This run uses the IHP SG13G2 PDK with a modified .lib file. The gates' delay, capacitance and power values were changed, so the results differ from those of the original IHP SG13G2. The other PDK files (.lef, .gds, wire RC) are unchanged.

===== src/rtl/monitor_reator_param.sv =====
// Reactor temperature monitor: sliding-window average -> hysteresis -> 5-state escalation FSM.
// Actuators follow one clock after the sample edge; define ALARME_TRAVADO_EN to latch ALARME until acknowledged.
module monitor_reator_param #(
  parameter int WIDTH        = 9,
  parameter int DEPTH_LOG2   = 2,
  parameter int LIMIAR_ALTO  = 300,
  parameter int LIMIAR_BAIXO = 280
) (
  input  logic             CLOCK,
  input  logic             reset,
  input  logic [WIDTH-1:0] tempRea,
  input  logic             amostra_valida,
`ifdef ALARME_TRAVADO_EN
  input  logic             reconhecer,
`endif
  output logic [WIDTH-1:0] media,
  output logic             media_valida,
  output logic [2:0]       estado,
  output logic             sistemaDeResfriamento,
  output logic             portasDeConcreto,
  output logic             alarmeSonoroReator
);

  localparam int DEPTH = 1 << DEPTH_LOG2;
  localparam int SW    = WIDTH + DEPTH_LOG2;
  localparam logic [DEPTH_LOG2:0] DEPTH_CNT = (DEPTH_LOG2 + 1)'(DEPTH);
  localparam logic [WIDTH:0] ALTO  = (WIDTH + 1)'(LIMIAR_ALTO);
  localparam logic [WIDTH:0] BAIXO = (WIDTH + 1)'(LIMIAR_BAIXO);

  localparam logic [2:0] NORMAL     = 3'd0;
  localparam logic [2:0] ALERTA     = 3'd1;
  localparam logic [2:0] RESFRIANDO = 3'd2;
  localparam logic [2:0] PORTAS     = 3'd3;
  localparam logic [2:0] ALARME     = 3'd4;

  logic [WIDTH-1:0]    janela [DEPTH];
  logic [SW-1:0]       soma, soma_next;
  logic [DEPTH_LOG2:0] cnt, cnt_next;
  logic                passo;
  logic                quente, quente_next;
  logic [2:0]          estado_next;
  logic                libera_alarme;

  // Intermediate wrap is harmless: the true sum always fits in SW bits.
  assign soma_next = soma + SW'(tempRea) - SW'(janela[DEPTH-1]);
  assign cnt_next  = (cnt == DEPTH_CNT) ? cnt : cnt + 1'b1;

  always_ff @(posedge CLOCK or negedge reset) begin
    if (!reset) begin
      for (int i = 0; i < DEPTH; i++) janela[i] <= '0;
      soma         <= '0;
      cnt          <= '0;
      media        <= '0;
      media_valida <= 1'b0;
      passo        <= 1'b0;
    end else begin
      passo <= amostra_valida;
      if (amostra_valida) begin
        janela[0] <= tempRea;
        for (int i = 1; i < DEPTH; i++) janela[i] <= janela[i-1];
        soma         <= soma_next;
        cnt          <= cnt_next;
        media        <= WIDTH'(soma_next >> DEPTH_LOG2);
        media_valida <= (cnt_next == DEPTH_CNT);
      end
    end
  end

  always_comb begin
    quente_next = quente;
    if (!media_valida)
      quente_next = 1'b0;
    else if ({1'b0, media} >= ALTO)
      quente_next = 1'b1;
    else if ({1'b0, media} < BAIXO)
      quente_next = 1'b0;
  end

`ifdef ALARME_TRAVADO_EN
  logic ack;

  always_ff @(posedge CLOCK or negedge reset) begin
    if (!reset)
      ack <= 1'b0;
    else if (estado_next != ALARME)
      ack <= 1'b0;
    else if (estado == ALARME && !quente && reconhecer)
      ack <= 1'b1;
  end

  assign libera_alarme = ack;
`else
  assign libera_alarme = 1'b1;
`endif

  always_comb begin
    estado_next = estado;
    case (estado)
      NORMAL:     if (passo) estado_next = quente_next ? ALERTA : NORMAL;
      ALERTA:     if (passo) estado_next = quente_next ? PORTAS : RESFRIANDO;
      RESFRIANDO: if (passo) estado_next = quente_next ? ALERTA : NORMAL;
      PORTAS:     if (passo) estado_next = quente_next ? ALARME : RESFRIANDO;
      ALARME:     if (passo && !quente_next && libera_alarme) estado_next = RESFRIANDO;
      default:    estado_next = NORMAL;
    endcase
  end

  // Actuators are registered from the next state so they change on the same edge as estado.
  always_ff @(posedge CLOCK or negedge reset) begin
    if (!reset) begin
      quente                <= 1'b0;
      estado                <= NORMAL;
      sistemaDeResfriamento <= 1'b0;
      portasDeConcreto      <= 1'b0;
      alarmeSonoroReator    <= 1'b0;
    end else begin
      if (passo) quente <= quente_next;
      estado                <= estado_next;
      sistemaDeResfriamento <= (estado_next == ALERTA) || (estado_next == RESFRIANDO) ||
                               (estado_next == PORTAS) || (estado_next == ALARME);
      portasDeConcreto      <= (estado_next == PORTAS) || (estado_next == ALARME);
      alarmeSonoroReator    <= (estado_next == ALARME);
    end
  end

endmodule


===== config.mk =====
export PLATFORM = ihp-sg13g2
export DESIGN_NAME = monitor_reator_param
export DESIGN_NICKNAME = d
export VERILOG_FILES = /design/src/rtl/monitor_reator_param.sv
export SDC_FILE = /design/constraint.sdc
export NUM_CORES = 1
export LEC_CHECK = 0
export ABC_AREA = 1
export BUFFER_PORTS_ARGS = -buffer_cell sg13g2_buf_2
export CELL_PAD_IN_SITES_DETAIL_PLACEMENT = 1
export CELL_PAD_IN_SITES_GLOBAL_PLACEMENT = 1
export CORE_ASPECT_RATIO = 1.5
export CORE_MARGIN = 22
export CORE_UTILIZATION = 47
export DETAILED_ROUTE_END_ITERATION = 8
export LIB_FILES = /design/modified/sg13g2_stdcell_typ_1p20V_25C.lib
export PLACE_DENSITY_LB_ADDON = 0.1
export RECOVER_POWER = 100
export SYNTH_ARGS = -nofsm -noshare
export SYNTH_HDL_FRONTEND = slang
export SYNTH_SLANG_ARGS = --single-unit

===== constraint.sdc =====
create_clock -name CLOCK -period 0.94 [get_ports CLOCK]
set_input_delay 0.047 -clock CLOCK [delete_from_list [all_inputs] [get_ports CLOCK]]
set_output_delay 0.047 -clock CLOCK [all_outputs]
set_load 0.03 [all_outputs]

===== ihp-sg13g2_excerpts/config.mk =====
# Some lines of ihp-sg13g2/config.mk
# A value set with ?= is a default, which the design's own settings replace.
export DONT_USE_CELLS += \
sg13g2_lgcp_1 \
sg13g2_sighold \
sg13g2_slgcp_1 \
sg13g2_dfrbp_2
export IO_PLACER_V ?= Metal2
export IO_PLACER_H ?= Metal3
export CORE_MARGIN ?= 17.5
export PLACE_DENSITY ?= 0.65
export MIN_ROUTING_LAYER    ?= Metal2
export MAX_ROUTING_LAYER    ?= Metal5

===== ihp-sg13g2_excerpts/tech.lef =====
# Some lines of ihp-sg13g2/lef/sg13g2_tech.lef
LAYER Metal2
  TYPE ROUTING ;
  DIRECTION VERTICAL ;
  PITCH 0.48 ;
  WIDTH 0.20 ;
END Metal2
LAYER Metal3
  TYPE ROUTING ;
  DIRECTION HORIZONTAL ;
  PITCH 0.42 ;
  WIDTH 0.20 ;
END Metal3
LAYER Metal4
  TYPE ROUTING ;
  DIRECTION VERTICAL ;
  PITCH 0.48 ;
  WIDTH 0.20 ;
END Metal4
LAYER Metal5
  TYPE ROUTING ;
  DIRECTION HORIZONTAL ;
  PITCH 0.42 ;
  WIDTH 0.20 ;
END Metal5
# Some lines of ihp-sg13g2/lef/sg13g2_stdcell.lef
SITE CoreSite
  CLASS CORE ;
  SIZE 0.48 BY 3.78 ;
END CoreSite

===== ihp-sg13g2_excerpts/setRC.tcl =====
# Some lines of ihp-sg13g2/setRC.tcl
# kohm/um and pF/um, for estimates until the routed wires are extracted.
set_layer_rc -layer Metal2 -resistance 2.53519E-03 -capacitance 1.69121E-04
set_layer_rc -layer Metal3 -resistance 1.54329E-03 -capacitance 1.82832E-04
set_layer_rc -layer Metal4 -resistance 6.31424E-04 -capacitance 1.66454E-04
set_layer_rc -layer Metal5 -resistance 6.84051E-04 -capacitance 8.57431E-05
set_wire_rc -signal -resistance 2.07259E-03 -capacitance 1.73072E-04
set_wire_rc -clock -resistance 2.48603E-03 -capacitance 1.44812E-04

===== ihp-sg13g2_excerpts/modified/cells.lib =====
/* modified .lib: these are not the original PDK's values */
/* Excerpt of the modified library that the flow read. It holds, for a selection of cell families,
   the type with the most instances after synthesis of run 1. Some cells of the worst setup path
   after layout of run 1 are included. Some of that path's arcs have their delay table, with only
   the index points near the path's slews and loads. Where several tables fit an arc's edges, the
   slowest sets its delay; tables that set no delay on this path are left out. Further tables are
   examples, with their first few index points only. Everything else is left out. */
/* /design/modified/sg13g2_stdcell_typ_1p20V_25C.lib (modified) */
library (sg13g2_stdcell_typ_1p20V_25C) {
  delay_model : table_lookup;
  capacitive_load_unit (1,pf);
  leakage_power_unit : "1pW";
  time_unit : "1ns";
  voltage_unit : "1V";
  nom_voltage : 1.2;
  power_lut_template (POWER_7x7ds1) {
    variable_1 : input_transition_time;
    variable_2 : total_output_net_capacitance;
  }
  lu_table_template (TIMING_DELAY_7x7ds1) {
    variable_1 : input_net_transition;
    variable_2 : total_output_net_capacitance;
  }
  power_lut_template (passive_POWER_7x1ds1) {
    variable_1 : input_transition_time;
  }
  cell (sg13g2_a21oi_1) {
    area : 9.072;
    cell_leakage_power : 128.214;
    pin (Y) {
      direction : "output";
      function : "!((A1*A2)+B1)";
    }
    pin (A1) {
      direction : "input";
      capacitance : 0.00316462;
      rise_capacitance : 0.00313522;
      fall_capacitance : 0.00319402;
    }
    pin (A2) {
      direction : "input";
      capacitance : 0.00320196;
      rise_capacitance : 0.00325061;
      fall_capacitance : 0.00315332;
    }
    pin (B1) {
      direction : "input";
      capacitance : 0.0030222;
      rise_capacitance : 0.00309624;
      fall_capacitance : 0.00294818;
    }
  }
  cell (sg13g2_a21oi_2) {
    area : 14.5152;
    pin (Y) {
      direction : "output";
      function : "!((A1*A2)+B1)";
      timing () {
        related_pin : "A1";
        timing_sense : negative_unate;
        timing_type : combinational;
        cell_rise (TIMING_DELAY_7x7ds1) {
          index_1 ("0.0186, 0.0966");
          index_2 ("0.001, 0.0468");
          values ( \
            "0.027748, 0.116038", \
            "0.0437436, 0.13708" \
          );
        }
      }
    }
    pin (A1) {
      direction : "input";
      capacitance : 0.00610369;
      rise_capacitance : 0.00604602;
      fall_capacitance : 0.00616136;
    }
    pin (A2) {
      direction : "input";
      capacitance : 0.00638429;
      rise_capacitance : 0.00647993;
      fall_capacitance : 0.00628866;
    }
    pin (B1) {
      direction : "input";
      capacitance : 0.00592212;
      rise_capacitance : 0.00607073;
      fall_capacitance : 0.00577349;
    }
  }
  cell (sg13g2_and2_1) {
    area : 9.072;
    cell_leakage_power : 166.508;
    pin (X) {
      direction : "output";
      function : "(A*B)";
      timing () {
        related_pin : "A";
        timing_sense : positive_unate;
        timing_type : combinational;
        cell_rise (TIMING_DELAY_7x7ds1) {
          index_1 ("0.0186, 0.0966");
          index_2 ("0.001, 0.0234");
          values ( \
            "0.052375, 0.106715", \
            "0.0778049, 0.132914" \
          );
        }
      }
    }
    pin (A) {
      direction : "input";
      capacitance : 0.00292394;
      rise_capacitance : 0.00292603;
      fall_capacitance : 0.00292185;
    }
    pin (B) {
      direction : "input";
      capacitance : 0.00291654;
      rise_capacitance : 0.00297792;
      fall_capacitance : 0.00285515;
    }
  }
  cell (sg13g2_buf_1) {
    area : 7.2576;
    cell_leakage_power : 72.8092;
    pin (X) {
      direction : "output";
      function : "A";
      timing () {
        related_pin : "A";
        timing_sense : positive_unate;
        timing_type : combinational;
        cell_rise (TIMING_DELAY_7x7ds1) {
          index_1 ("0.0186, 0.0966, 0.174");
          index_2 ("0.001, 0.0234");
          values ( \
            "0.0288265, 0.0668827", \
            "0.0481251, 0.0865522", \
            "0.060197, 0.0990518" \
          );
        }
      }
    }
    pin (A) {
      direction : "input";
      capacitance : 0.00233129;
      rise_capacitance : 0.00236151;
      fall_capacitance : 0.00230107;
    }
  }
  cell (sg13g2_dfrbpq_1) {
    area : 48.9888;
    cell_leakage_power : 561.568;
    pin (Q) {
      direction : "output";
      function : "IQ";
    }
    pin (CLK) {
      direction : "input";
      capacitance : 0.00307434;
      rise_capacitance : 0.00329598;
      fall_capacitance : 0.00281577;
      internal_power () {
        rise_power (passive_POWER_7x1ds1) {
          index_1 ("0.0186, 0.0966");
          values ( \
            "0.0086165, 0.00831519" \
          );
        }
      }
    }
    pin (D) {
      direction : "input";
      capacitance : 0.00157578;
      rise_capacitance : 0.00156458;
      fall_capacitance : 0.00158699;
    }
    pin (RESET_B) {
      direction : "input";
      capacitance : 0.00564619;
      rise_capacitance : 0.00565721;
      fall_capacitance : 0.005637;
    }
    ff (IQ,IQN) {
      clear : "RESET_B'";
      clocked_on : "CLK";
      next_state : "D";
    }
  }
  cell (sg13g2_dfrbpq_2) {
    area : 50.8032;
    pin (Q) {
      direction : "output";
      function : "IQ";
      timing () {
        related_pin : "CLK";
        timing_sense : non_unate;
        timing_type : rising_edge;
        cell_rise (TIMING_DELAY_7x7ds1) {
          index_1 ("0.0186, 0.0966");
          index_2 ("0.001, 0.0468");
          values ( \
            "0.135658, 0.193788", \
            "0.166073, 0.224196" \
          );
        }
      }
    }
    pin (CLK) {
      direction : "input";
      capacitance : 0.00308476;
      rise_capacitance : 0.00330677;
      fall_capacitance : 0.00282574;
    }
    pin (D) {
      direction : "input";
      capacitance : 0.00157984;
      rise_capacitance : 0.0015688;
      fall_capacitance : 0.0015909;
    }
    pin (RESET_B) {
      direction : "input";
      capacitance : 0.0056951;
      rise_capacitance : 0.0057066;
      fall_capacitance : 0.00568552;
    }
    ff (IQ,IQN) {
      clear : "RESET_B'";
      clocked_on : "CLK";
      next_state : "D";
    }
  }
  cell (sg13g2_inv_1) {
    area : 5.4432;
    cell_leakage_power : 68.6735;
    pin (Y) {
      direction : "output";
      function : "!(A)";
    }
    pin (A) {
      direction : "input";
      capacitance : 0.0025807;
      rise_capacitance : 0.00262728;
      fall_capacitance : 0.00253414;
    }
  }
  cell (sg13g2_inv_2) {
    area : 7.2576;
    pin (Y) {
      direction : "output";
      function : "!(A)";
      timing () {
        related_pin : "A";
        timing_sense : negative_unate;
        timing_type : combinational;
        cell_fall (TIMING_DELAY_7x7ds1) {
          index_1 ("0.0186, 0.0966");
          index_2 ("0.001, 0.0468");
          values ( \
            "0.0117659, 0.0487335", \
            "0.0232683, 0.0797293" \
          );
        }
      }
    }
    pin (A) {
      direction : "input";
      capacitance : 0.00510739;
      rise_capacitance : 0.00519876;
      fall_capacitance : 0.00501602;
    }
  }
  cell (sg13g2_mux2_1) {
    area : 18.144;
    cell_leakage_power : 160.12;
    pin (X) {
      direction : "output";
      function : "(!S*A0)+(S*A1)";
      timing () {
        related_pin : "A0";
        timing_sense : positive_unate;
        timing_type : combinational;
        cell_rise (TIMING_DELAY_7x7ds1) {
          index_1 ("0.0186, 0.0966, 0.174");
          index_2 ("0.001, 0.0234");
          values ( \
            "0.0839835, 0.159055", \
            "0.121735, 0.19716", \
            "0.147425, 0.2238" \
          );
        }
      }
      internal_power () {
        related_pin : "S";
        rise_power (POWER_7x7ds1) {
          index_1 ("0.0186, 0.0966");
          index_2 ("0.001, 0.0234, 0.039");
          values ( \
            "0.00953061, 0.00993024, 0.00995911", \
            "0.0094347, 0.00981407, 0.00987539" \
          );
        }
      }
    }
    pin (A0) {
      direction : "input";
      capacitance : 0.00330885;
      rise_capacitance : 0.00335938;
      fall_capacitance : 0.00325832;
    }
    pin (A1) {
      direction : "input";
      capacitance : 0.00343269;
      rise_capacitance : 0.00348301;
      fall_capacitance : 0.00338236;
    }
    pin (S) {
      direction : "input";
      capacitance : 0.00600987;
      rise_capacitance : 0.00606494;
      fall_capacitance : 0.0059548;
    }
  }
  cell (sg13g2_nand2_1) {
    area : 7.2576;
    cell_leakage_power : 70.6837;
    pin (Y) {
      direction : "output";
      function : "!(A*B)";
      internal_power () {
        related_pin : "B";
        rise_power (POWER_7x7ds1) {
          index_1 ("0.0186, 0.0966, 0.174");
          index_2 ("0.001, 0.0234");
          values ( \
            "0.0020716, 0.00222829", \
            "0.00190959, 0.00208372", \
            "0.00203314, 0.00201823" \
          );
        }
      }
    }
    pin (A) {
      direction : "input";
      capacitance : 0.0024819;
      rise_capacitance : 0.00251777;
      fall_capacitance : 0.00244603;
    }
    pin (B) {
      direction : "input";
      capacitance : 0.00256118;
      rise_capacitance : 0.00266259;
      fall_capacitance : 0.00245977;
    }
  }
  cell (sg13g2_nand2_2) {
    area : 10.8864;
    pin (Y) {
      direction : "output";
      function : "!(A*B)";
      timing () {
        related_pin : "B";
        timing_sense : negative_unate;
        timing_type : combinational;
        cell_fall (TIMING_DELAY_7x7ds1) {
          index_1 ("0.0186, 0.0966, 0.174");
          index_2 ("0.001, 0.0468, 0.078");
          values ( \
            "0.0224717, 0.089234, 0.133784", \
            "0.0384282, 0.114003, 0.159032", \
            "0.0473866, 0.135141, 0.182211" \
          );
        }
      }
    }
    pin (A) {
      direction : "input";
      capacitance : 0.00480879;
      rise_capacitance : 0.00488843;
      fall_capacitance : 0.00472917;
    }
    pin (B) {
      direction : "input";
      capacitance : 0.00491329;
      rise_capacitance : 0.00511899;
      fall_capacitance : 0.0047076;
    }
  }
  cell (sg13g2_nor2_1) {
    area : 7.2576;
    cell_leakage_power : 63.0219;
    pin (Y) {
      direction : "output";
      function : "!(A+B)";
      timing () {
        related_pin : "A";
        timing_sense : negative_unate;
        timing_type : combinational;
        cell_rise (TIMING_DELAY_7x7ds1) {
          index_1 ("0.0186, 0.0966");
          index_2 ("0.001, 0.0234, 0.039");
          values ( \
            "0.0419479, 0.172917, 0.262696", \
            "0.0656106, 0.20404, 0.294121" \
          );
        }
      }
    }
    pin (A) {
      direction : "input";
      capacitance : 0.00294946;
      rise_capacitance : 0.00292181;
      fall_capacitance : 0.0029771;
    }
    pin (B) {
      direction : "input";
      capacitance : 0.00283149;
      rise_capacitance : 0.00290299;
      fall_capacitance : 0.00275998;
    }
  }
  cell (sg13g2_o21ai_1) {
    area : 9.072;
    cell_leakage_power : 103.845;
    pin (Y) {
      direction : "output";
      function : "!((A1+A2)*B1)";
      timing () {
        related_pin : "A1";
        timing_sense : negative_unate;
        timing_type : combinational;
        cell_rise (TIMING_DELAY_7x7ds1) {
          index_1 ("0.0186, 0.0966, 0.174");
          index_2 ("0.001, 0.0234, 0.039");
          values ( \
            "0.0568153, 0.190083, 0.281336", \
            "0.0810461, 0.217627, 0.309121", \
            "0.0968014, 0.2412, 0.333029" \
          );
        }
      }
    }
    pin (A1) {
      direction : "input";
      capacitance : 0.00300068;
      rise_capacitance : 0.00308312;
      fall_capacitance : 0.00291824;
    }
    pin (A2) {
      direction : "input";
      capacitance : 0.00297313;
      rise_capacitance : 0.00313951;
      fall_capacitance : 0.00280676;
    }
    pin (B1) {
      direction : "input";
      capacitance : 0.00285657;
      rise_capacitance : 0.00293666;
      fall_capacitance : 0.00277648;
    }
  }
  cell (sg13g2_or2_1) {
    area : 9.072;
    cell_leakage_power : 128.682;
    pin (X) {
      direction : "output";
      function : "(A+B)";
      timing () {
        related_pin : "A";
        timing_sense : positive_unate;
        timing_type : combinational;
        cell_rise (TIMING_DELAY_7x7ds1) {
          index_1 ("0.0186, 0.0966, 0.174");
          index_2 ("0.001, 0.0234, 0.039");
          values ( \
            "0.0552394, 0.119894, 0.162459", \
            "0.0916598, 0.156827, 0.199444", \
            "0.115147, 0.181167, 0.223743" \
          );
        }
      }
    }
    pin (A) {
      direction : "input";
      capacitance : 0.00209844;
      rise_capacitance : 0.00209041;
      fall_capacitance : 0.00210646;
    }
    pin (B) {
      direction : "input";
      capacitance : 0.00195255;
      rise_capacitance : 0.00199662;
      fall_capacitance : 0.00190848;
    }
  }
  cell (sg13g2_xnor2_1) {
    area : 14.5152;
    cell_leakage_power : 149.971;
    pin (Y) {
      direction : "output";
      function : "!(A^B)";
    }
    pin (A) {
      direction : "input";
      capacitance : 0.00539692;
      rise_capacitance : 0.00542878;
      fall_capacitance : 0.00536506;
    }
    pin (B) {
      direction : "input";
      capacitance : 0.00488478;
      rise_capacitance : 0.00490523;
      fall_capacitance : 0.00486433;
    }
  }
  cell (sg13g2_xor2_1) {
    area : 14.5152;
    pin (X) {
      direction : "output";
      function : "(A^B)";
      timing () {
        related_pin : "B";
        timing_sense : positive_unate;
        timing_type : combinational;
        when : "!A";
        cell_rise (TIMING_DELAY_7x7ds1) {
          index_1 ("0.0186, 0.0966");
          index_2 ("0.001, 0.0234, 0.039");
          values ( \
            "0.047161, 0.128109, 0.184097", \
            "0.0668909, 0.149207, 0.205669" \
          );
        }
      }
    }
    pin (A) {
      direction : "input";
      capacitance : 0.00551546;
      rise_capacitance : 0.0055811;
      fall_capacitance : 0.0054498;
    }
    pin (B) {
      direction : "input";
      capacitance : 0.00493019;
      rise_capacitance : 0.0050081;
      fall_capacitance : 0.00485227;
    }
  }
}

The following results are with the modified .lib, not the original.
* After elaboration in Yosys (flattened, before gate mapping) *
Index checks and enable logic that the tools add are counted.
W data, S select, Z words.

cells by class
  equality and inequality tests = 10
  add/subtract/negate cells = 3
  $lt $le $gt $ge = 2
  reductions and logical operators = 8
  mux-type cells = 12

operator list
  cell                   number
  $mux W3                6
  $eq A3 B2 Y1 const B   4
  $eq A3 B3 Y1 const B   4
  $pmux W3 S4            1
  $add A11 B9 Y11        1
  $sub A11 B9 Y11        1
  $ge A9 B9 Y1 const B   1
  $lt A9 B9 Y1 const B   1
  $eq A3 B1 Y1 const B   2
  $mux W1                5
  $logic_or A1 B1 Y1     4
  $add A3 B1 Y3 const B  1
  $logic_not A3 Y1       1
  $reduce_or A2 Y1       1
  $logic_and A1 B1 Y1    1
  $logic_not A1 Y1       1

word-level totals
  output and inout bits = 16
  input port bits = 12
  flip-flop bits (word level) = 68

* Logic depth before layout (Yosys ltp) *
Gate-level depths: netlist of run 1.

  depth in word-level cells = 12
  depth in mapped cells = 20

* Least setup slack after synthesis of run 1 *
OpenSTA, ideal clock, no wires.

  path kind = reg-to-reg
  start point = register janela[1] in the netlist's numbering
  end point = register media[8]
  cell stages (with the launch flop) = 18
  required time = 848 ps
  arrival = 757 ps
  path slack = 91 ps
  path through = dfrbpq_1 xnor2_1 nand2_2 and2_1 xnor2_1 nand2_1 nand2_2 nand2_2 nand2_2 nand2_2 nand3_1 nand3_1 nand2_1 nand2_2 nand2_2 nand3_1 nand3_1 nand2_1

on the way
  cells in the longest elaborated chain, start to end = 1

ends and longest elaborated chain
  element               line  RTL
  from (decl)           36    logic [WIDTH-1:0] janela [DEPTH];
  $sub A11 B9 Y11       45    assign soma_next = soma + SW'(tempRea) - SW'(janela[DEPTH-1]);
  to (signal assigned)  63    media <= WIDTH'(soma_next >> DEPTH_LOG2);
  to (decl)             16    output logic [WIDTH-1:0] media,

No other way between the ends.
A chain may end at the register's enable or synchronous reset.

* Worst setup path in the final report of run 1 *
Same ends and word-level chain as after synthesis.

* The excerpt's cells in the synthesized netlist of run 1 *
instances and area
  cell type         number  area of all instances (um^2)
  dfrbpq_1          58      2841.4
  nand2_1           56      406.4
  inv_1             48      261.3
  a21oi_1           27      244.9
  o21ai_1           23      208.7
  xnor2_1           17      246.8
  buf_1             17      123.4
  mux2_1            16      290.3
  nor2_1            16      116.1
  nand2_2           13      141.5
  xor2_1            6       87.1
  and2_1            2       18.1
  a21oi_2           1       14.5
  or2_1             1       9.1
  inv_2             1       7.3
  other types (10)  42      417.3
  total             344     5434.1

* Slew, load and delay along the final worst setup path of run 1 *
With extracted wires. A load is pins plus wire; the timer also models wire resistance, so a delay can differ from the table's value at that load.

launch
  path kind = reg-to-reg
  launch clock arrival = 0.1799 ns

arc by arc
  cell type  arc       transitions   wire delay to the input (ns)  slew at the input (ns)  load capacitance (pF)  cell delay (ns)  output arrival (ns)
  dfrbpq_2   CLK to Q  rise to rise  0.0000                        0.0157                  0.0145                 0.1516           0.3315
  xor2_1     B to X    rise to rise  0.0001                        0.0346                  0.0068                 0.0722           0.4037
  nand2_2    B to Y    rise to fall  0.0001                        0.0515                  0.0095                 0.0422           0.4460
  nand2_2    A to Y    fall to rise  0.0001                        0.0279                  0.0084                 0.0226           0.4687
  nand2_2    A to Y    rise to fall  0.0001                        0.0217                  0.0126                 0.0364           0.5052
  a21oi_2    A1 to Y   fall to rise  0.0001                        0.0322                  0.0163                 0.0602           0.5655
  inv_2      A to Y    rise to fall  0.0002                        0.0587                  0.0081                 0.0249           0.5906
  nand2_2    B to Y    fall to rise  0.0001                        0.0167                  0.0057                 0.0206           0.6112
  nand2_2    A to Y    rise to fall  0.0000                        0.0175                  0.0081                 0.0289           0.6401
  nand2_2    A to Y    fall to rise  0.0000                        0.0240                  0.0059                 0.0194           0.6596
  nand2_2    A to Y    rise to fall  0.0001                        0.0210                  0.0109                 0.0337           0.6933
  nand2_2    A to Y    fall to rise  0.0001                        0.0290                  0.0064                 0.0208           0.7142
  nand3_1    A to Y    rise to fall  0.0000                        0.0219                  0.0110                 0.0712           0.7855
  nand3_1    A to Y    fall to rise  0.0002                        0.0746                  0.0066                 0.0416           0.8272
  nand2_1    A to Y    rise to fall  0.0000                        0.0335                  0.0056                 0.0366           0.8639
  nand2_2    A to Y    fall to rise  0.0000                        0.0314                  0.0095                 0.0244           0.8884
  nand2_2    A to Y    rise to fall  0.0001                        0.0209                  0.0091                 0.0309           0.9194
  nand3_1    A to Y    fall to rise  0.0001                        0.0256                  0.0052                 0.0268           0.9462
  nand3_1    B to Y    rise to fall  0.0000                        0.0299                  0.0033                 0.0476           0.9938
  nand2_1    A to Y    fall to rise  0.0000                        0.0351                  0.0020                 0.0203           1.0142

end of the path
  arrival = 1.0142 ns
  required time = 1.0326 ns
  path slack = 0.0184 ns

The following results are with the modified .lib, not the original.
==> results of run 1 <==
## report_power, final
part	switching, mW	internal (mW)
clock network	0.767	1.15
logic	1.77	1.35
registers	0.246	3.21
## how the worst max path moves through the flow
stage          startpoint        to  slack, ns
2_1_floorplan   janela[1]  media[8]       0.09
3_3_place_gp    janela[1]  media[8]       0.04
3_5_place_dp    janela[1]  media[8]      0.004
4_1_cts         janela[1]  media[8]      0.005
5_1_grt         janela[1]  media[7]      -0.07
6_report        janela[1]  media[8]       0.02
## layer usage
metal / global-route usage / wire [µm] / up-vias
Metal3: 0.0834 / 3660 / 10
Metal2: 0.161 / 5530 / 1018
Metal4: 0 / 61 / 0
Metal5: 0 / 0 / -
Metal1: - / - / 1270
## repair_timing
item                                   CTS  global route
pin swaps                                0             8
endpoints found under the hold margin    1             0
setup endpoints to repair                2             6
setup buffers                            1            15
hold buffers                             1             0
resized for setup                        1             8
## cells in the final DEF, fill, tap and decap left out
cell | synthesis | final
dfrbpq_1 | 58 | 55
buf_1 | 17 | 54
nand2_1 | 56 | 51
inv_1 | 48 | 47
a21oi_1 | 27 | 27
buf_2 | 1 | 24
o21ai_1 | 23 | 23
nand2_2 | 13 | 18
xnor2_1 | 17 | 17
nand2b_1 | 17 | 17
nor2_1 | 16 | 16
mux2_1 | 16 | 16
buf_8 | 0 | 16
nand3_1 | 15 | 15
xor2_1 | 6 | 6
nand3b_1 | 3 | 3
dfrbpq_2 | 0 | 3
inv_2 | 1 | 2
and2_1 | 2 | 2
nor3_1 | 1 | 1
and3_1 | 1 | 1
nor2_2 | 1 | 1
a21oi_2 | 1 | 1
or2_1 | 1 | 1
a21o_1 | 1 | 1
mux2_2 | 1 | 1
buf_4 | 1 | 1
dlygate4sd3_1 | 0 | 1
## critical path, delay by kind of cell (launching register included)
kind | cells | cell delay, ns
XOR/XNOR | 1 | 0.07
buffers and inverters | 1 | 0.02
flip-flops | 1 | 0.15
AND/OR/NAND/NOR | 16 | 0.52
AO/OA/AOI/OAI | 1 | 0.06
## metrics by stage
step / worst slack (ns) / instances / instance area [µm²] / util
2_1_floorplan: 0.0906 / 344 / 5430 / -
5_1_grt: -0.0745 / 421 / 6330 / 0.564
6_report: 0.0184 / 421 / 6330 / 0.564
3_5_place_dp: 0.00413 / 381 / 5750 / 0.512
4_1_cts: 0.00478 / 406 / 6220 / 0.554
3_3_place_gp: 0.0400 / 381 / 5750 / 0.512
## cell type report
cell class                 instances  area share
sequential                        58       0.450
clock buffer                      23      0.0705
inverter                          49      0.0427
multi-input combinational        218       0.347
timing repair buffer              73      0.0903
## state kept, by name (all words and copies together) (netlist names), 2 cells and up
| signal | cells |
|---|---|
| cnt | 3 |
| estado | 2 |
| janela | 36 |
| media | 9 |
| soma | 2 |
## cells by family (layout without fill, tap and decap cells)
logic type,Yosys count,count (layout),share of synthesized area
muxes,17,17,0.0571
and+or+nand+nor,126,126,0.194
xor gates and xnor gates,23,23,0.0614
AOI/OAI and AO/OA,52,52,0.0885
buffers and inverters,68,145,0.0765
DFF,58,58,0.523
==> flow_metrics.env, run 1 <==
export IMPL_fmax_ghz=1.09
export IMPL_crit_fanout=3
export IMPL_post_synth_top_area_cell="dfrbpq_1"
export IMPL_finalMaxSlewViolations=0
export IMPL_io_pins=28
export IMPL_drtIter0Drc=63
export IMPL_synth_warnings=1
export IMPL_drv_cap=0
export IMPL_startpoint_type="flop"
export IMPL_max_stage_delay_ns=0.15
export IMPL_cts_sinks=58
export IMPL_netlist_instances=344
export IMPL_power_density_nw_per_um2=1340
export IMPL_rr_worst_depth=19
export IMPL_max_slew_worst_pin_slew_ns=0.142
export IMPL_reg2reg_from="janela[1]"
export IMPL_vdd_drop_max_v=0.0151
export IMPL_cts_root_buf="buf_4"
export IMPL_grt_pass1_vias=2404
export IMPL_setup_viol=0
export IMPL_fin_tns_setup_ns=0
export IMPL_regArea_um2=2850
export IMPL_period_needed_ns=0.922
export IMPL_p_leak_nw=197
export IMPL_crit_top_cell="nand2_2"
export IMPL_hpwl_um=6950
export IMPL_die_area_um2=23200
export IMPL_crit_arrival_ns=1.01
export IMPL_place_gp_congestion=0.497
export IMPL_routed_wl_um=9250
export IMPL_multi_input_area_um2=2200
export IMPL_core_area_um2=11200
export IMPL_nWellTaps=0
export IMPL_route_detailed_drc=0
export IMPL_violations="max-fanout violations"
export IMPL_yosysTopAreaCellShare=0.523
export IMPL_vias_per_cell=5.46
export IMPL_finalPower_mw=8.48
export IMPL_slew_headroom=0.944
export IMPL_reg2reg_to="media[8]"
export IMPL_ys_seq_area_frac=0.523
export IMPL_drt_pass1_iter_count=4
export IMPL_clkTransAtPathRegs_ns=0.02
export IMPL_hold_path_depth=2
export IMPL_dieWidth_um=132
export IMPL_antenna_left=0
export IMPL_whs_ns=0.0403
export IMPL_vias=2298
export IMPL_routedWlPerCell_um=22.0
export IMPL_ys_ff_latch=58
export IMPL_end_kind="flop"
export IMPL_cts_max_level=4
export IMPL_synth_distinct_cells=25
export IMPL_avgSynthCellArea_um2=15.8
export IMPL_hp_start="tempRea[3]"
export IMPL_antenna_found_initial=0
export IMPL_track_usage=0.0588
export IMPL_hold_viol=0
export IMPL_grt_start_max_net_pins=17
export IMPL_grt_pass1_wl_um=14900
export IMPL_cts_buffer_depth=2
export IMPL_die_height_um=176
export IMPL_critPathKind="reg -> reg"
export IMPL_rsz0062_at_grt="yes"
export IMPL_synth_fp_nets=356
export IMPL_grt_remaining_overflow=0
export IMPL_port_buffers=27
export IMPL_crit_chain="xor2_1 -> nand2_2 -> nand2_2 -> nand2_2 -> a21oi_2 -> inv_2 -> nand2_2 -> nand2_2 -> nand2_2 -> nand2_2 -> nand2_2 -> nand3_1 -> nand3_1 -> nand2_1 -> nand2_2 -> nand2_2 -> nand3_1 -> nand3_1 -> nand2_1"
export IMPL_area_growth_pct=16.5
export IMPL_fp_row_count=34
export IMPL_fin_crit_sh=0.980
export IMPL_drive_above_1_share=0.159
export IMPL_fillers=765
export IMPL_cts_buffers_inserted=17
export IMPL_ys_top_cells_by_count="58 x dfrbpq_1, 56 x nand2_1, 48 x inv_1"
export IMPL_worstHoldEndpoint="janela[30]"
export IMPL_status="finished, violations left"
export IMPL_clk_latency_ns=0.18
export IMPL_hp_class="in -> reg"
export IMPL_cts_tree="done"
export IMPL_rrSetupSlack_ns=0.02
export IMPL_synthTopCellsByArea="dfrbpq_1 52%, nand2_1 7.5%, mux2_1 5.3%, inv_1 4.8%, xnor2_1 4.5%"
export IMPL_synth_ff_type="dfrbpq_1"
export IMPL_initial_core_util=0.484
export IMPL_skew_ns=0.00389
export IMPL_synthesis_area_um2=5430
export IMPL_nets=429
export IMPL_diodes=0
export IMPL_required_ns=1.03
export IMPL_yosysMostFrequentCell="dfrbpq_1"
export IMPL_drv_fanout=1
export IMPL_slowest_stage="dfrbpq_2"
Note: power is estimated with default switching activity, not from simulation.
==> inputs of run 2 (changes only) <==
--- a/config.mk
+++ b/config.mk
@@ -16,6 +16,7 @@
 export LIB_FILES = /design/modified/sg13g2_stdcell_typ_1p20V_25C.lib
 export PLACE_DENSITY_LB_ADDON = 0.1
 export RECOVER_POWER = 100
+export REMOVE_ABC_BUFFERS = 1
 export SYNTH_ARGS = -nofsm -noshare
 export SYNTH_HDL_FRONTEND = slang
 export SYNTH_SLANG_ARGS = --single-unit
The following results are with the modified .lib, not the original.
==> run 2 against run 1 <==
  * The run ends with max-fanout violations, negative setup slack unresolved
  * Worst setup slack got worse by 0.027 ns
  * Cell count up 1.2%
  * Via count is 1.6% higher
  * Clock-buffer cell count stayed put
  * Clock power hardly changed
  * Clock skew decreased by 0.0012 ns
  * Combinational power is 2% higher
  * Non-clock buffer count up 5
  * Critical endpoint is now media[7]
  * Highest routed layer unchanged
==> flow_metrics.env, run 2 (synthesis gave the netlist of run 1 again) <==
export IMPL_track_usage=0.0588
export IMPL_fin_tns_setup_ns=-0.0128
export IMPL_vias=2334
export IMPL_die_height_um=176
export IMPL_initial_core_util=0.484
export IMPL_drive_above_1_share=0.183
export IMPL_metal2Wirelength_um=5600
export IMPL_clk_latency_ns=0.18
export IMPL_antenna_found_initial=0
export IMPL_fmax_ghz=1.05
export IMPL_route_detailed_drc=0
export IMPL_place_gp_congestion=0.504
export IMPL_cts_tree="done"
export IMPL_drv_fanout=1
export IMPL_violations="max-fanout violations, negative setup slack"
export IMPL_final_cell_mix="55 x dfrbpq_1, 51 x nand2_1, 48 x inv_1, 48 x buf_1, 35 x buf_2"
export IMPL_utilization=0.569
export IMPL_largest_reg_flops=36
export IMPL_worst_slack_ns=-0.00829
export IMPL_fillers=766
export IMPL_finalPower_mw=8.55
export IMPL_cts_buffers_inserted=17
export IMPL_regMostFlops="janela"
export IMPL_rr_worst_depth=18
export IMPL_worstHoldEndpoint="janela[34]"
export IMPL_dp_slack_ns=0.00308
export IMPL_drtIter0Drc=101
export IMPL_finalMaxSlewViolations=0
export IMPL_p_leak_nw=196
export IMPL_crit_arrival_ns=1.04
export IMPL_area_growth_pct=17.5
export IMPL_hp_start="tempRea[7]"
export IMPL_dieWidth_um=132
export IMPL_reg2reg_to="media[7]"
export IMPL_grt_remaining_overflow=0
export IMPL_routedWlPerCell_um=21.9
export IMPL_skew_ns=0.00264
export IMPL_final_common_cell="dfrbpq_1"
export IMPL_hold_viol=0
export IMPL_fin_crit_sh=1.01
export IMPL_hold_path_depth=2
export IMPL_diodes=0
export IMPL_grt_pass1_wl_um=15200
export IMPL_grt_pass1_vias=2460
export IMPL_end_kind="flop"
export IMPL_reg2reg_from="janela[1]"
export IMPL_crit_fanout=3
export IMPL_core_area_um2=11200
export IMPL_antenna_left=0
export IMPL_cts_buffer_depth=2
export IMPL_die_area_um2=23200
export IMPL_rsz0062_at_grt="yes"
export IMPL_startpoint_type="flop"
export IMPL_io_pins=28
export IMPL_power_density_nw_per_um2=1340
export IMPL_vias_per_cell=5.48
export IMPL_nets=434
export IMPL_grt_start_max_net_pins=17
export IMPL_routed_wl_um=9320
export IMPL_status="finished, violations left"
export IMPL_route_metal4_wl_um=226
export IMPL_cts_root_buf="buf_4"
export IMPL_port_buffers=27
export IMPL_top_regs="janela: 36 flops, media: 9 flops, cnt: 3 flops"
export IMPL_rrSetupSlack_ns=-0.008
export IMPL_multi_input_area_um2=2200
export IMPL_drv_cap=0
export IMPL_wl_metal3_um=3490
export IMPL_regArea_um2=2850
export IMPL_nWellTaps=0
export IMPL_vdd_drop_max_v=0.0140
export IMPL_hp_class="in -> reg"
export IMPL_drt_pass1_iter_count=4
export IMPL_period_needed_ns=0.948
export IMPL_cts_sinks=58
export IMPL_hpwl_um=6720
export IMPL_clkTransAtPathRegs_ns=0.02
export IMPL_setup_viol=2
export IMPL_cts_max_level=4
export IMPL_critPathKind="reg -> reg"
export IMPL_required_ns=1.03
export IMPL_fp_row_count=34
export IMPL_max_slew_worst_pin_slew_ns=0.145
export IMPL_slew_headroom=0.942
## run 2: cell count changes in the layout (fill, tap and decap cells not counted), sizes merged
| cell | delta |
|---|---|
| buf | +5 |
## run 2: metrics by stage
step	area [µm²]	cells	hold WS, ns
finish	6390	426	0.0379
global route	6390	426	0.0254
CTS	6270	413	0.0248
detailed placement	5730	378	0.184
global placement	5730	378	0.179
floorplan	5290	325	0.0731
## run 2: area by class of cell
class | instances | share of cell area
clock buffers | 23 | 0.0699
inverters | 49 | 0.0420
flip-flops and latches | 58 | 0.446
repair buffers | 78 | 0.0983
multi-input cells | 218 | 0.344
## run 2: critical path: stages, from the launching register on
cell	delay, ns
dfrbpq_2	0.15
xnor2_1	0.07
nand2_2	0.05
and2_2	0.07
buf_1	0.04
nand2b_1	0.06
nand2_2	0.03
nand2_2	0.03
nand2_2	0.02
nand2_2	0.03
nand3_1	0.04
nand3_1	0.07
nand2_2	0.03
nand2_2	0.03
nand2_2	0.02
nand2_1	0.03
nand2_1	0.02
nand3_1	0.04
nand2_1	0.02
## run 2: worst max path at each step
stage | startpoint | end | depth (start not counted)
after global placement | janela[1] | media[8] | 17
after floorplan | media[0] | media[8] | 16
final | janela[1] | media[7] | 18
after CTS | janela[1] | media[7] | 18
after detailed placement | janela[1] | media[8] | 17
after global routing | janela[1] | media[7] | 20
## run 2: layer usage
| metal | part of all wire | vias to the layer above | GRT usage |
|---|---|---|---|
| Metal5 | 0 | - | 0 |
| Metal4 | 0.024 | 0 | 0 |
| Metal3 | 0.37 | 29 | 0.0811 |
| Metal2 | 0.60 | 1018 | 0.165 |
| Metal1 | - | 1287 | - |
## run 2: report_power, final
part           switching [mW]  internal, mW
Combinational            1.77          1.40
Sequential              0.273          3.21
Clock                   0.753          1.15
Total                    2.79          5.76
## run 2: timing repair
item	CTS	global route
cloned	0	0
setup buffers	11	15
pin swaps	1	9
hold buffers	1	0
endpoints found under the setup margin	2	7
gates resized for setup	1	12
endpoints found under the hold margin	1	0
==> inputs of run 3 (changes only) <==
--- a/config.mk
+++ b/config.mk
@@ -13,6 +13,7 @@
 export CORE_MARGIN = 22
 export CORE_UTILIZATION = 47
 export DETAILED_ROUTE_END_ITERATION = 8
+export HOLD_SLACK_MARGIN = 0.1
 export LIB_FILES = /design/modified/sg13g2_stdcell_typ_1p20V_25C.lib
 export PLACE_DENSITY_LB_ADDON = 0.1
 export RECOVER_POWER = 100
The following results are with the modified .lib, not the original.
==> run 3 against run 2 <==
  * The flow still finishes with violations (max-fanout violations, negative setup slack)
  * Critical endpoint is now media[0]
  * Via count rose by 1.6%
  * Wire length rose by 1.1%
  * Clock-buffer cell count did not move
  * Critical path depth fell by 3
  * Cell count rose by 1.9%
==> flow_metrics.env, run 3 (synthesis gave the netlist of run 1 again) <==
export IMPL_hold_viol=0
export IMPL_die_height_um=176
export IMPL_crit_chain="xnor2_1 -> nand2_2 -> and2_2 -> xnor2_1 -> buf_1 -> buf_1 -> buf_1 -> buf_1 -> buf_1 -> buf_1 -> buf_1 -> buf_1 -> buf_1 -> xor2_1 -> a21oi_1"
export IMPL_dp_slack_ns=0.00308
export IMPL_track_usage=0.0599
export IMPL_vias=2371
export IMPL_drv_cap=0
export IMPL_largest_reg_flops=36
export IMPL_clkTransAtPathRegs_ns=0.02
export IMPL_grt_pass1_vias=2514
export IMPL_power_density_nw_per_um2=1300
export IMPL_whs_ns=0.212
export IMPL_crit_fanout=3
export IMPL_slew_headroom=0.942
export IMPL_vdd_drop_max_v=0.0106
export IMPL_initial_core_util=0.484
export IMPL_route_metal4_wl_um=191
export IMPL_place_gp_congestion=0.504
export IMPL_cts_buffers_inserted=17
export IMPL_p_leak_nw=194
export IMPL_core_area_um2=11200
export IMPL_routedWlPerCell_um=21.7
export IMPL_final_cell_mix="63 x buf_1, 56 x dfrbpq_1, 54 x nand2_1, 48 x inv_1, 27 x a21oi_1"
export IMPL_end_kind="flop"
export IMPL_finalPower_mw=8.49
export IMPL_vias_per_cell=5.46
export IMPL_rsz0062_at_grt="yes"
export IMPL_cts_buffer_depth=2
export IMPL_hp_class="reg -> reg"
export IMPL_nets=442
export IMPL_status="finished, violations left"
export IMPL_period_needed_ns=0.967
export IMPL_required_ns=1.03
export IMPL_fmax_ghz=1.03
export IMPL_violations="max-fanout violations, negative setup slack"
export IMPL_slowest_stage="dfrbpq_2"
export IMPL_crit_arrival_ns=1.05
export IMPL_dieWidth_um=132
export IMPL_drt_pass1_iter_count=4
export IMPL_placed_cell_area_um2=5730
export IMPL_final_common_cell="buf_1"
export IMPL_routed_wl_um=9430
export IMPL_utilization=0.580
export IMPL_die_area_um2=23200
export IMPL_worst_slack_ns=-0.0270
export IMPL_setup_viol=3
export IMPL_cts_root_buf="buf_4"
export IMPL_wl_metal3_um=3560
export IMPL_max_stage_delay_ns=0.15
export IMPL_post_place_cells=378
export IMPL_antenna_found_initial=0
export IMPL_drtIter0Drc=87
export IMPL_max_slew_worst_pin_slew_ns=0.146
export IMPL_metal2Wirelength_um=5670
export IMPL_grt_start_max_net_pins=17
export IMPL_finalInstanceArea_um2=6510
export IMPL_fin_crit_sh=1.03
export IMPL_cts_sinks=58
export IMPL_route_detailed_drc=0
export IMPL_drive_above_1_share=0.127
export IMPL_regMostFlops="janela"
export IMPL_drv_fanout=1
export IMPL_hpwl_um=6720
export IMPL_cts_tree="done"
export IMPL_critPathKind="reg -> reg"
export IMPL_startpoint_type="flop"
export IMPL_io_pins=28
export IMPL_fp_row_count=34
export IMPL_final_cell_count_no_fill=434
export IMPL_cts_max_level=4
export IMPL_port_buffers=27
export IMPL_critical_path_top_delay_family="buffers and inverters"
export IMPL_fillers=754
export IMPL_diodes=0
export IMPL_crit_buf_inv=9
export IMPL_fin_tns_setup_ns=-0.0318
export IMPL_clk_latency_ns=0.18
export IMPL_crit_top_cell="buf_1"
export IMPL_top_regs="janela: 36 flops, media: 9 flops, cnt: 3 flops"
export IMPL_area_growth_pct=19.7
export IMPL_top_layer_used="Metal4"
export IMPL_antenna_left=0
export IMPL_grt_pass1_wl_um=15500
export IMPL_nWellTaps=0
export IMPL_skew_ns=0.00296
export IMPL_grt_remaining_overflow=0
export IMPL_finalMaxSlewViolations=0
-- run 3: cell types whose count changed in the layout (fill, tap and decap cells not counted), sizes merged --
cell         previous run  this run
dlygate4sd3             1        13
buf                   100        96
-- run 3: routing by layer --
layer	track usage	up-vias
Metal5	0	-
Metal4	0	0
Metal3	0.0820	21
Metal2	0.169	1050
Metal1	-	1300
-- run 3: repair_timing --
| action | CTS | global route |
|---|---|---|
| resized for setup | 1 | 5 |
| setup buffers | 11 | 10 |
| hold buffers | 13 | 0 |
| hold endpoints to repair | 21 | 0 |
| pin swaps | 1 | 7 |
| endpoints found under the setup margin | 2 | 7 |
-- run 3: worst reg2reg max path, stage by stage, from the launching register on --
cell	delay [ns]
dfrbpq_2	0.15
xnor2_1	0.07
nand2_2	0.04
and2_2	0.07
xnor2_1	0.06
buf_1	0.05
buf_1	0.04
buf_1	0.03
buf_1	0.03
buf_1	0.03
buf_1	0.03
buf_1	0.03
buf_1	0.04
buf_1	0.05
xor2_1	0.08
a21oi_1	0.04
-- run 3: report_power, final --
| group | total (mW) | internal [mW] | switching [mW] |
|---|---|---|---|
| clock network | 1.91 | 1.15 | 0.761 |
| registers | 3.48 | 3.20 | 0.273 |
| logic | 3.10 | 1.34 | 1.76 |
| total | 8.49 | 5.69 | 2.79 |
-- run 3: final cells by class --
class | count | area, µm² | share of cell area
sequential | 58 | 2840 | 0.437
multi-input combinational | 218 | 2190 | 0.336
timing repair buffer | 86 | 760 | 0.117
clock buffer | 23 | 446 | 0.0686
inverter | 49 | 269 | 0.0413
-- run 3: path summary, 6_finish.rpt --
check / startpoint / to / slack, ns / cells after the start
max: janela[1] / media[0] / -0.03 / 15
min: janela[22] / janela[13] / 0.21 / 2
max reg2reg: janela[1] / media[0] / -0.03 / 15
min reg2reg: janela[22] / janela[13] / 0.21 / 2
max in group asynchronous: reset / media[3] / 0.34 / 4
min in group asynchronous: reset / janela[1] / 0.29 / 2
